Note: the PDK is modified. The flow below ran on IHP SG13G2 with a modified .lib file, in which the cells' delays, pin capacitances and power were randomly rescaled. The results are therefore not those of the original IHP SG13G2. The other PDK files (.lef, .gds, wire RC) are unchanged.

`src/rtl/simd_pkg.sv`:
```
// Shared types and geometry for the simd_cell result drain path.
// Dimensions come from the DIM_A / DIM_C / ACC_WIDTH / INPUT_WIDTH macros when defined.
`ifndef DIM_A
`define DIM_A 2
`endif
`ifndef DIM_C
`define DIM_C 2
`endif
`ifndef ACC_WIDTH
`define ACC_WIDTH 8
`endif
`ifndef INPUT_WIDTH
`define INPUT_WIDTH 3
`endif

package simd_pkg;

  localparam int unsigned DIM_A       = `DIM_A;
  localparam int unsigned DIM_C       = `DIM_C;
  localparam int unsigned ACC_WIDTH   = `ACC_WIDTH;
  localparam int unsigned INPUT_WIDTH = `INPUT_WIDTH;

  localparam int unsigned C_IDX_W     = (DIM_C > 1) ? $clog2(DIM_C) : 1;
  localparam int unsigned A_IDX_W     = (DIM_A > 1) ? $clog2(DIM_A) : 1;
  localparam int unsigned NUM_ENTRIES = DIM_C * DIM_A;

  typedef enum logic {
    IDLE,
    DRAIN
  } drain_state_t;

  typedef logic [DIM_C-1:0][DIM_A-1:0][ACC_WIDTH-1:0] prod_mat_t;

endpackage

```
`src/rtl/simd_window_tracker.sv`:
```
// Counts enabled cycles of a temporal window and emits a capture strobe CAPTURE_LAT cycles
// after the last enabled cycle, when the cell's product_reg has settled.
module simd_window_tracker
  import simd_pkg::*;
#(
  parameter int unsigned CAPTURE_LAT = 2
) (
  input  logic clk,
  input  logic rst_n,
  input  logic enable,
  output logic cap
);

  logic [INPUT_WIDTH-1:0] r_win_cnt;
  logic                   w_win_end;

  assign w_win_end = enable && (r_win_cnt == '1);

  always_ff @(posedge clk or negedge rst_n) begin
    if (!rst_n) begin
      r_win_cnt <= '0;
    end else if (enable) begin
      r_win_cnt <= r_win_cnt + 1'b1;
    end
  end

  generate
    if (CAPTURE_LAT == 0) begin : g_no_pipe
      assign cap = w_win_end;
    end else begin : g_pipe
      logic [CAPTURE_LAT-1:0] r_pipe;

      always_ff @(posedge clk or negedge rst_n) begin
        if (!rst_n) begin
          r_pipe <= '0;
        end else begin
          r_pipe[0] <= w_win_end;
          for (int i = 1; i < CAPTURE_LAT; i++) begin
            r_pipe[i] <= r_pipe[i-1];
          end
        end
      end

      assign cap = r_pipe[CAPTURE_LAT-1];
    end
  endgenerate

endmodule

```
`src/rtl/simd_result_drain.sv`:
```
// Snapshots the simd_cell product matrix at each window end and streams it out one entry per beat.
// Optional SIMD_DRAIN_PERF_EN adds stall and capture counters.
module simd_result_drain
  import simd_pkg::*;
#(
  parameter int unsigned CAPTURE_LAT = 2
) (
  input  logic                               clk,
  input  logic                               rst_n,
  input  logic                               enable,
  input  logic [DIM_C*DIM_A*ACC_WIDTH-1:0]   product_in,
  output logic                               out_valid,
  input  logic                               out_ready,
  output logic [ACC_WIDTH-1:0]               out_data,
  output logic [C_IDX_W-1:0]                 out_c,
  output logic [A_IDX_W-1:0]                 out_a,
  output logic                               out_last,
  output logic                               busy,
  output logic                               overrun,
  input  logic                               clear_overrun
`ifdef SIMD_DRAIN_PERF_EN
  ,
  output logic [15:0]                        perf_stall_cnt,
  output logic [15:0]                        perf_win_cnt
`endif
);

  localparam logic [C_IDX_W-1:0] C_LAST = C_IDX_W'(DIM_C - 1);
  localparam logic [A_IDX_W-1:0] A_LAST = A_IDX_W'(DIM_A - 1);

  drain_state_t         r_state, w_state_d;
  prod_mat_t            r_shadow;
  logic [C_IDX_W-1:0]   r_c, w_c_d;
  logic [A_IDX_W-1:0]   r_a, w_a_d;
  logic                 r_overrun;
  logic                 w_cap;
  logic                 w_hs;
  logic                 w_last;
  logic                 w_load;
  logic                 w_ov_set;

  simd_window_tracker #(
    .CAPTURE_LAT (CAPTURE_LAT)
  ) u_tracker (
    .clk    (clk),
    .rst_n  (rst_n),
    .enable (enable),
    .cap    (w_cap)
  );

  assign w_hs   = (r_state == DRAIN) && out_ready;
  assign w_last = (r_state == DRAIN) && (r_c == C_LAST) && (r_a == A_LAST);

  always_comb begin
    w_state_d = r_state;
    w_c_d     = r_c;
    w_a_d     = r_a;
    w_load    = 1'b0;
    w_ov_set  = 1'b0;
    unique case (r_state)
      IDLE: begin
        if (w_cap) begin
          w_load    = 1'b1;
          w_c_d     = '0;
          w_a_d     = '0;
          w_state_d = DRAIN;
        end
      end
      DRAIN: begin
        if (w_hs && w_last) begin
          // A capture landing on the final handshake starts the next drain back-to-back.
          w_c_d = '0;
          w_a_d = '0;
          if (w_cap) begin
            w_load = 1'b1;
          end else begin
            w_state_d = IDLE;
          end
        end else begin
          if (w_hs) begin
            if (r_a == A_LAST) begin
              w_a_d = '0;
              w_c_d = r_c + 1'b1;
            end else begin
              w_a_d = r_a + 1'b1;
            end
          end
          if (w_cap) begin
            w_ov_set = 1'b1;
          end
        end
      end
      default: w_state_d = IDLE;
    endcase
  end

  always_ff @(posedge clk or negedge rst_n) begin
    if (!rst_n) begin
      r_state   <= IDLE;
      r_c       <= '0;
      r_a       <= '0;
      r_overrun <= 1'b0;
    end else begin
      r_state   <= w_state_d;
      r_c       <= w_c_d;
      r_a       <= w_a_d;
      r_overrun <= w_ov_set | (r_overrun & ~clear_overrun);
    end
  end

  always_ff @(posedge clk or negedge rst_n) begin
    if (!rst_n) begin
      r_shadow <= '0;
    end else if (w_load) begin
      r_shadow <= product_in;
    end
  end

  // Outputs depend on registered state only, so out_ready never reaches out_valid.
  assign out_valid = (r_state == DRAIN);
  assign busy      = out_valid;
  assign out_data  = out_valid ? r_shadow[r_c][r_a] : '0;
  assign out_c     = r_c;
  assign out_a     = r_a;
  assign out_last  = w_last;
  assign overrun   = r_overrun;

`ifdef SIMD_DRAIN_PERF_EN
  logic [15:0] r_stall_cnt;
  logic [15:0] r_pwin_cnt;

  always_ff @(posedge clk or negedge rst_n) begin
    if (!rst_n) begin
      r_stall_cnt <= '0;
      r_pwin_cnt  <= '0;
    end else if (clear_overrun) begin
      r_stall_cnt <= '0;
      r_pwin_cnt  <= '0;
    end else begin
      if (out_valid && !out_ready && (r_stall_cnt != 16'hFFFF)) begin
        r_stall_cnt <= r_stall_cnt + 16'd1;
      end
      if (w_load) begin
        r_pwin_cnt <= r_pwin_cnt + 16'd1;
      end
    end
  end

  assign perf_stall_cnt = r_stall_cnt;
  assign perf_win_cnt   = r_pwin_cnt;
`endif

endmodule

```
`config.mk`:
```
export PLATFORM = ihp-sg13g2
export DESIGN_NAME = simd_result_drain
export DESIGN_NICKNAME = d
export VERILOG_FILES = /design/src/rtl/simd_pkg.sv /design/src/rtl/simd_window_tracker.sv /design/src/rtl/simd_result_drain.sv
export SDC_FILE = /design/constraint.sdc
export NUM_CORES = 1
export LEC_CHECK = 0
export BUFFER_PORTS_ARGS = -buffer_cell sg13g2_buf_2
export CAP_MARGIN = 20
export CELL_PAD_IN_SITES_DETAIL_PLACEMENT = 1
export CELL_PAD_IN_SITES_GLOBAL_PLACEMENT = 1
export CORE_MARGIN = 20
export CORE_UTILIZATION = 30
export DETAILED_ROUTE_END_ITERATION = 12
export LIB_FILES = /design/modified/sg13g2_stdcell_typ_1p20V_25C.lib
export PLACE_DENSITY_LB_ADDON = 0.25
export SETUP_SLACK_MARGIN = 0.15
export SLEW_MARGIN = 20
export SYNTH_ARGS = -nofsm -noshare
export SYNTH_HDL_FRONTEND = slang
export SYNTH_SLANG_ARGS = --single-unit
```
`constraint.sdc`:
```
create_clock -name clk -period 0.8 [get_ports clk]
set_input_delay 0.04 -clock clk [delete_from_list [all_inputs] [get_ports clk]]
set_output_delay 0.04 -clock clk [all_outputs]
set_load 0.01 [all_outputs]
```
`ihp-sg13g2_excerpts/config.mk`:
```
# Excerpt of ihp-sg13g2/config.mk
# The design's config.mk overrides what is set with ?=.
export DONT_USE_CELLS += \
sg13g2_lgcp_1 \
sg13g2_sighold \
sg13g2_slgcp_1 \
sg13g2_dfrbp_2
export CORE_MARGIN ?= 17.5
export PLACE_DENSITY ?= 0.65
export MIN_ROUTING_LAYER    ?= Metal2
export MAX_ROUTING_LAYER    ?= Metal5
```
`ihp-sg13g2_excerpts/tech.lef`:
```
# Excerpt of ihp-sg13g2/lef/sg13g2_tech.lef
LAYER Metal2
  TYPE ROUTING ;
  DIRECTION VERTICAL ;
  PITCH 0.48 ;
  WIDTH 0.20 ;
END Metal2
LAYER Metal3
  TYPE ROUTING ;
  DIRECTION HORIZONTAL ;
  PITCH 0.42 ;
  WIDTH 0.20 ;
END Metal3
LAYER Metal4
  TYPE ROUTING ;
  DIRECTION VERTICAL ;
  PITCH 0.48 ;
  WIDTH 0.20 ;
END Metal4
LAYER Metal5
  TYPE ROUTING ;
  DIRECTION HORIZONTAL ;
  PITCH 0.42 ;
  WIDTH 0.20 ;
END Metal5
# Excerpt of ihp-sg13g2/lef/sg13g2_stdcell.lef
SITE CoreSite
  CLASS CORE ;
  SIZE 0.48 BY 3.78 ;
END CoreSite
```
`ihp-sg13g2_excerpts/setRC.tcl`:
```
# Excerpt of ihp-sg13g2/setRC.tcl
# Resistance in kohm and capacitance in pF, per um of wire. Final timing uses extracted values instead.
set_layer_rc -layer Metal2 -resistance 2.53519E-03 -capacitance 1.69121E-04
set_layer_rc -layer Metal3 -resistance 1.54329E-03 -capacitance 1.82832E-04
set_layer_rc -layer Metal4 -resistance 6.31424E-04 -capacitance 1.66454E-04
set_layer_rc -layer Metal5 -resistance 6.84051E-04 -capacitance 8.57431E-05
set_wire_rc -signal -resistance 2.07259E-03 -capacitance 1.73072E-04
set_wire_rc -clock -resistance 2.48603E-03 -capacitance 1.44812E-04
```
`ihp-sg13g2_excerpts/modified/cells.lib`:
```
/* modified .lib (not the original values) */
/* Excerpt of the modified library that the flow read. Cells: for some kinds of gate, the type with
   the most total area after synthesis. Some cells of the worst setup path after synthesis are
   included. Some of that path's arcs have their delay table, with only the index points near the
   path's slews and loads. Of an arc's conditions, only those that set its delay on the path are
   kept. The other tables are samples, cut to their first index points. Everything else is left out.
   */
/* /design/modified/sg13g2_stdcell_typ_1p20V_25C.lib (modified) */
library (sg13g2_stdcell_typ_1p20V_25C) {
  delay_model : table_lookup;
  capacitive_load_unit (1,pf);
  leakage_power_unit : "1pW";
  time_unit : "1ns";
  voltage_unit : "1V";
  nom_voltage : 1.2;
  power_lut_template (POWER_7x7ds1) {
    variable_1 : input_transition_time;
    variable_2 : total_output_net_capacitance;
  }
  lu_table_template (TIMING_DELAY_7x7ds1) {
    variable_1 : input_net_transition;
    variable_2 : total_output_net_capacitance;
  }
  power_lut_template (passive_POWER_7x1ds1) {
    variable_1 : input_transition_time;
  }
  cell (sg13g2_a21oi_2) {
    area : 14.5152;
    cell_leakage_power : 98.4468;
    pin (Y) {
      direction : "output";
      function : "!((A1*A2)+B1)";
      timing () {
        related_pin : "A2";
        timing_sense : negative_unate;
        timing_type : combinational;
        cell_rise (TIMING_DELAY_7x7ds1) {
          index_1 ("0.0186, 0.0966");
          index_2 ("0.001, 0.0468");
          values ( \
            "0.033657, 0.122577", \
            "0.0518421, 0.144445" \
          );
        }
      }
    }
    pin (A1) {
      direction : "input";
      capacitance : 0.00389474;
    }
    pin (A2) {
      direction : "input";
      capacitance : 0.00407379;
    }
    pin (B1) {
      direction : "input";
      capacitance : 0.00377887;
    }
  }
  cell (sg13g2_and2_1) {
    area : 9.072;
    cell_leakage_power : 83.9421;
    pin (X) {
      direction : "output";
      function : "(A*B)";
      timing () {
        related_pin : "A";
        timing_sense : positive_unate;
        timing_type : combinational;
        cell_rise (TIMING_DELAY_7x7ds1) {
          index_1 ("0.0186, 0.0966, 0.174");
          index_2 ("0.001, 0.0234");
          values ( \
            "0.0662975, 0.135082", \
            "0.0984872, 0.168245", \
            "0.119611, 0.190195" \
          );
        }
      }
    }
    pin (A) {
      direction : "input";
      capacitance : 0.00190692;
    }
    pin (B) {
      direction : "input";
      capacitance : 0.00190209;
    }
  }
  cell (sg13g2_buf_16) {
    area : 45.36;
    cell_leakage_power : 914.357;
    pin (X) {
      direction : "output";
      function : "A";
      internal_power () {
        related_pin : "A";
        rise_power (POWER_7x7ds1) {
          index_1 ("0.0186, 0.0966");
          index_2 ("0.001, 0.3744");
          values ( \
            "0.058598, 0.0652098", \
            "0.0576766, 0.0622658" \
          );
        }
      }
    }
    pin (A) {
      direction : "input";
      capacitance : 0.0163679;
    }
  }
  cell (sg13g2_buf_8) {
    area : 23.5872;
    pin (X) {
      direction : "output";
      function : "A";
      timing () {
        related_pin : "A";
        timing_sense : positive_unate;
        timing_type : combinational;
        cell_rise (TIMING_DELAY_7x7ds1) {
          index_1 ("0.0186, 0.0966");
          index_2 ("0.001, 0.1872");
          values ( \
            "0.0357571, 0.082375", \
            "0.0599542, 0.107325" \
          );
        }
      }
    }
    pin (A) {
      direction : "input";
      capacitance : 0.00822315;
    }
  }
  cell (sg13g2_dfrbpq_1) {
    area : 48.9888;
    cell_leakage_power : 296.099;
    pin (Q) {
      direction : "output";
      function : "IQ";
      timing () {
        related_pin : "CLK";
        timing_sense : non_unate;
        timing_type : rising_edge;
        cell_rise (TIMING_DELAY_7x7ds1) {
          index_1 ("0.0186, 0.0966");
          index_2 ("0.0234, 0.039");
          values ( \
            "0.175029, 0.209249", \
            "0.205165, 0.239476" \
          );
        }
      }
    }
    pin (CLK) {
      direction : "input";
      capacitance : 0.00265889;
      internal_power () {
        rise_power (passive_POWER_7x1ds1) {
          index_1 ("0.0186, 0.0966");
          values ( \
            "0.0079537, 0.00767556" \
          );
        }
      }
    }
    pin (D) {
      direction : "input";
      capacitance : 0.00136284;
    }
    pin (RESET_B) {
      direction : "input";
      capacitance : 0.00488319;
    }
    ff (IQ,IQN) {
      clear : "RESET_B'";
      clocked_on : "CLK";
      next_state : "D";
    }
  }
  cell (sg13g2_inv_1) {
    area : 5.4432;
    cell_leakage_power : 34.6518;
    pin (Y) {
      direction : "output";
      function : "!(A)";
      timing () {
        related_pin : "A";
        timing_sense : negative_unate;
        timing_type : combinational;
        cell_rise (TIMING_DELAY_7x7ds1) {
          index_1 ("0.0186, 0.0966, 0.174");
          index_2 ("0.001, 0.0234");
          values ( \
            "0.0125445, 0.0517871", \
            "0.0242984, 0.0777012", \
            "0.0301702, 0.0982283" \
          );
        }
      }
    }
    pin (A) {
      direction : "input";
      capacitance : 0.00249468;
    }
  }
  cell (sg13g2_mux2_1) {
    area : 18.144;
    cell_leakage_power : 113.316;
    pin (X) {
      direction : "output";
      function : "(!S*A0)+(S*A1)";
      timing () {
        related_pin : "S";
        timing_sense : negative_unate;
        timing_type : combinational;
        when : "(A0 * !A1)";
        cell_fall (TIMING_DELAY_7x7ds1) {
          index_1 ("0.0186, 0.0966");
          index_2 ("0.001, 0.0234");
          values ( \
            "0.0873224, 0.128951", \
            "0.108355, 0.149938" \
          );
        }
      }
      internal_power () {
        related_pin : "S";
        rise_power (POWER_7x7ds1) {
          index_1 ("0.0186, 0.0966");
          index_2 ("0.001, 0.0234, 0.039");
          values ( \
            "0.00526453, 0.00548527, 0.00550122", \
            "0.00521155, 0.0054211, 0.00545498" \
          );
        }
      }
    }
    pin (A0) {
      direction : "input";
      capacitance : 0.00272494;
    }
    pin (A1) {
      direction : "input";
      capacitance : 0.00282692;
    }
    pin (S) {
      direction : "input";
      capacitance : 0.0049493;
    }
  }
  cell (sg13g2_nand3_1) {
    area : 9.072;
    cell_leakage_power : 32.2584;
    pin (Y) {
      direction : "output";
      function : "!(A*B*C)";
      timing () {
        related_pin : "B";
        timing_sense : negative_unate;
        timing_type : combinational;
        cell_fall (TIMING_DELAY_7x7ds1) {
          index_1 ("0.0186, 0.0966");
          index_2 ("0.001, 0.0234, 0.039");
          values ( \
            "0.0421187, 0.149028, 0.222499", \
            "0.0626477, 0.176221, 0.250063" \
          );
        }
      }
    }
    pin (A) {
      direction : "input";
      capacitance : 0.00215983;
    }
    pin (B) {
      direction : "input";
      capacitance : 0.00225712;
    }
    pin (C) {
      direction : "input";
      capacitance : 0.00223438;
    }
  }
  cell (sg13g2_nor2_1) {
    area : 7.2576;
    cell_leakage_power : 33.1694;
    pin (Y) {
      direction : "output";
      function : "!(A+B)";
      timing () {
        related_pin : "A";
        timing_sense : negative_unate;
        timing_type : combinational;
        cell_rise (TIMING_DELAY_7x7ds1) {
          index_1 ("0.0186, 0.0966");
          index_2 ("0.001, 0.0234, 0.039");
          values ( \
            "0.0327194, 0.134875, 0.204903", \
            "0.0511763, 0.159151, 0.229414" \
          );
        }
      }
    }
    pin (A) {
      direction : "input";
      capacitance : 0.00252376;
    }
    pin (B) {
      direction : "input";
      capacitance : 0.00242282;
    }
  }
  cell (sg13g2_o21ai_1) {
    area : 9.072;
    cell_leakage_power : 75.984;
    pin (Y) {
      direction : "output";
      function : "!((A1+A2)*B1)";
      timing () {
        related_pin : "A1";
        timing_sense : negative_unate;
        timing_type : combinational;
        cell_rise (TIMING_DELAY_7x7ds1) {
          index_1 ("0.0186, 0.0966");
          index_2 ("0.001, 0.0234, 0.039");
          values ( \
            "0.043447, 0.145358, 0.21514", \
            "0.0619764, 0.166421, 0.236387" \
          );
        }
      }
    }
    pin (A1) {
      direction : "input";
      capacitance : 0.00310183;
    }
    pin (A2) {
      direction : "input";
      capacitance : 0.00307335;
    }
    pin (B1) {
      direction : "input";
      capacitance : 0.00295286;
    }
  }
  cell (sg13g2_xnor2_1) {
    area : 14.5152;
    cell_leakage_power : 114.913;
    pin (Y) {
      direction : "output";
      function : "!(A^B)";
      timing () {
        related_pin : "A";
        timing_sense : non_unate;
        timing_type : combinational;
        cell_rise (TIMING_DELAY_7x7ds1) {
          index_1 ("0.0186, 0.0966");
          index_2 ("0.001, 0.0234");
          values ( \
            "0.0429729, 0.147268", \
            "0.0647309, 0.172681" \
          );
        }
      }
    }
    pin (A) {
      direction : "input";
      capacitance : 0.00399147;
    }
    pin (B) {
      direction : "input";
      capacitance : 0.0036127;
    }
  }
}
```
Results with the modified .lib:
======== The excerpt's cells in the synthesized netlist ========
instances and area
  cell type        count  area of all instances (um^2)
  dfrbpq_1         41     2008.5
  mux2_1           32     580.6
  buf_16           3      136.1
  and2_1           8      72.6
  nand3_1          5      45.4
  xnor2_1          3      43.5
  o21ai_1          3      27.2
  buf_8            1      23.6
  inv_1            4      21.8
  a21oi_2          1      14.5
  nor2_1           1      7.3
  other types (7)  18     410.1
  total            120    3391.1

======== Cell delays on the worst setup path before layout ========
Ideal clock, no wire load.
start of the path
  kind .................................... register to register
  clock arrival at the launching flip-flop .. 0.0000 ns
arc by arc
  cell type  arc     transitions  input transition (ns)  fanout  load (pF)  arc delay (ns)  arrival at the output (ns)
  dfrbpq_1   CLK->Q  rise->rise   0.0000                 4       0.0257     0.1728          0.1728
  nand3_1    B->Y    rise->fall   0.0887                 3       0.0080     0.0959          0.2687
  a21oi_2    A2->Y   fall->rise   0.0768                 1       0.0084     0.0620          0.3307
  buf_8      A->X    rise->rise   0.0428                 5       0.0599     0.0581          0.3887
  buf_16     A->X    rise->rise   0.0280                 10      0.0500     0.0449          0.4337
  mux2_1     S->X    rise->fall   0.0171                 1       0.0014     0.0876          0.5213
end of the path
  arrival ................................. 0.5213 ns
  data required time ...................... 0.7072 ns
  setup slack ............................. 0.1859 ns

Results with the modified .lib:
==> run metrics <==
root buf cell=buf_4; Final setup violation count=0; outcome=completed; worst hold margin=around 0.028 ns; fin crit period=just under 0.7 ns; pwr dens=approximately 1500 nW/µm²; mux contribution to synthesized area=0.261; area leader, netlist=dfrbpq_1; mapped cell area=3390 µm²; max-slew violations=0; sw power=about 0.0017 W; WP data required=about 0.84 ns; fmax=1.47 GHz; Hold WC Path Type=input pin to flop; H-Tree Level Count=3; area of the core=between 10000 and 15000 µm²; CP Class=flop to flop; syn nets=157; gr usage total=0.0452; worst-case vdd ir drop=roughly 8.9 mV; Placement Setup Slack=slightly below 0.07 ns; antenna violations before repair=0; die height=around 150 µm; Clock power frac=0.152; DRC viols=0; final worst-path cycle share=0.850; fraction of layout cells with a size suffix above 1=0.399; Final GP Congestion=between 0.5 and 0.6; placed cell area=roughly 3800 µm²; vias in the first global route=around 1300; largest family of logic cells by synthesized area=multiplexers; # port buffers=50; worst-margin pin slew=around 0.14 ns; Via Count=roughly 1200; Data arrival, critical path=~0.72 ns; Hold Vio Cnt, Final=0; die width=around 150 µm; Metal3 usage=0.0555; count of standard-cell rows=27; Routed WL=a little under 7 mm; # Taps=0; P_leak=around 200 nW; nets=240; ANT nets after route=0; Slew Limit Headroom=0.945; Iteration-0 DRC Markers=37; largest net degree at the start of global routing=9; WHS Path Cells=2; IO Pins=approximately 50; effective utilization at floorplan=0.313; Pwr Total=roughly 0.006 W; CP max FO=8; Synth cell types=18; Sw Ratio=0.270; CTS Buffer Depth=2; Avg Inst Size Synth=28.3 µm²; top post-synthesis cells by count=dfrbpq_1 (41), mux2_1 (32), and2_1 (8), mux4_1 (8), nand3_1 (5); pins over their fanout limit=0; top cell type's share of synthesized area=0.592; FF-to-FF path depth=6; most crowded layer after global routing=Metal2; clock latency on the worst-skew pair=between 0.1 and 0.15 ns; First-pass DRT Iterations=4; RSZ-0062 raised after global routing=yes; CTS tree=built; number of diodes=0; Final Cell Area=4190 µm²; Simple-Gate Fraction of Synth Area=0.0449; vias per cell=5.54; Layout Skew=0.00324 ns; area growth from synthesis to layout=23.6%; Metal2 usage=0.136; Clock Sink Count=41; Reg clk slew, reported paths=0.03 ns; final setup margin=0.120 ns; total gr overflow=0; first-pass GRT wire length=between 10 and 15 mm; Synth Warn #=1; Synth Register Bits=between 40 and 50; XOR/XNOR Fraction of Synth Area=0.0214; Post-Synthesis Cells=120; CP endpoint kind=flop; most common cell in the netlist=dfrbpq_1; top_reg_cell synth=dfrbpq_1; Metal4 usage=0; compound-gate portion of the synthesized area=0.0161; logic gate share of total power=0.304; setup TNS=0 ns; TritonCTS Buffers=9; ranking of synthesized cells by area=dfrbpq_1 (59%), mux2_1 (17%), mux4_1 (9.0%); Seq pwr share=0.544; register area share after synthesis=0.592; max-cap violation count=0; crit start category=flop; routed length per placed instance=33.1 µm; DP HPWL=between 5 and 6 mm; die area=between 20000 and 25000 µm²; P_int=0.00446 W
## path summary, 6_finish.rpt
check / slack (ns) / to / start
worst max-delay path: 0.12 / r_shadow[23] / out_c
worst min-delay path: 0.03 / r_shadow[11] / product_in[11]
worst max register to register: 0.12 / r_shadow[23] / out_c
worst min register to register: 0.15 / u_tracker.g_pipe.r_pipe[1] / u_tracker.g_pipe.r_pipe[0]
max in group asynchronous: 0.49 / r_shadow[26] / rst_n
min in group asynchronous: 0.06 / r_shadow[5] / rst_n
## timing repair
| action | in CTS | in global routing |
|---|---|---|
| endpoints found under the setup margin | 39 | 35 |
| pin swaps | 2 | 1 |
| hold buffers | 1 | 1 |
| setup buffers | 6 | 4 |
| endpoints found under the hold margin | 1 | 1 |
| gates resized for setup | 18 | 4 |
## through the flow
step / util / cells
3_5_place_dp: 0.350 / 180
4_1_cts: 0.381 / 203
2_1_floorplan: - / 120
5_1_grt: 0.387 / 208
3_3_place_gp: 0.350 / 180
6_report: 0.387 / 208
## registers in the layout, indices dropped and copies added, names as in the netlist
name / flops
u_tracker.g_pipe.r_pipe: 2
u_tracker.r_win_cnt: 3
overrun: 1
r_shadow: 32
out_c: 1
out_a: 1
busy: 1
## per-layer routing
metal / vias to the layer above / routed length (µm) / part of all wire
Metal1: 643 / - / -
Metal2: 506 / 4530 / 0.66
Metal3: 3 / 2330 / 0.34
Metal4: 0 / 10 / 0.0015
Metal5: - / 0 / 0
## power by group through the flow
| stage | registers (W) | logic (W) | clock network [W] |
|---|---|---|---|
| finish | 0.00333 | 0.00186 | 0.000929 |
| global placement | 0.00329 | 0.00166 | 0 |
| global route | 0.00341 | 0.00205 | 0.00104 |
| detailed placement | 0.00335 | 0.00173 | 0 |
| CTS | 0.00335 | 0.00187 | 0.000962 |
| floorplan | 0.00324 | 0.00111 | 0 |
## area by class of cell
class,instances,area (µm²)
clock buffer,16,194
fill,734,6630
inverter,4,21.8
multi-input combinational,67,1160
sequential,41,2010
timing repair buffer,80,800
## worst max-delay path, cell delays in order, from the launching register on
cell and delay (ns):
dfrbpq_2 0.16, buf_1 0.05, nand3_1 0.07, a21oi_2 0.09
buf_2 0.06, buf_8 0.05, mux2_1 0.10
## layout by cell type, fill, tap and decap left out
cell type and n:
dfrbpq_2 2, buf_4 14, dfrbpq_1 39, inv_1 4, and3_1 1, buf_1 14, nand3_1 5, a21oi_2 1
a21o_1 1, buf_8 4, mux2_1 32, mux4_1 8, o21ai_1 3, and2_1 8, nand2_1 2, nor2_1 1
dlygate4sd3_1 2, xor2_1 2, buf_2 62, xnor2_1 3
## kinds of logic (layout without fill, tap and decap cells)
group	after synthesis	in the layout
flip-flops	41	41
AND/OR/NAND/NOR	17	17
AO/OA/AOI/OAI	5	5
XOR/XNOR	5	5
multiplexers	40	40
buffers and inverters	12	100
(Power assumes the default switching activity.)
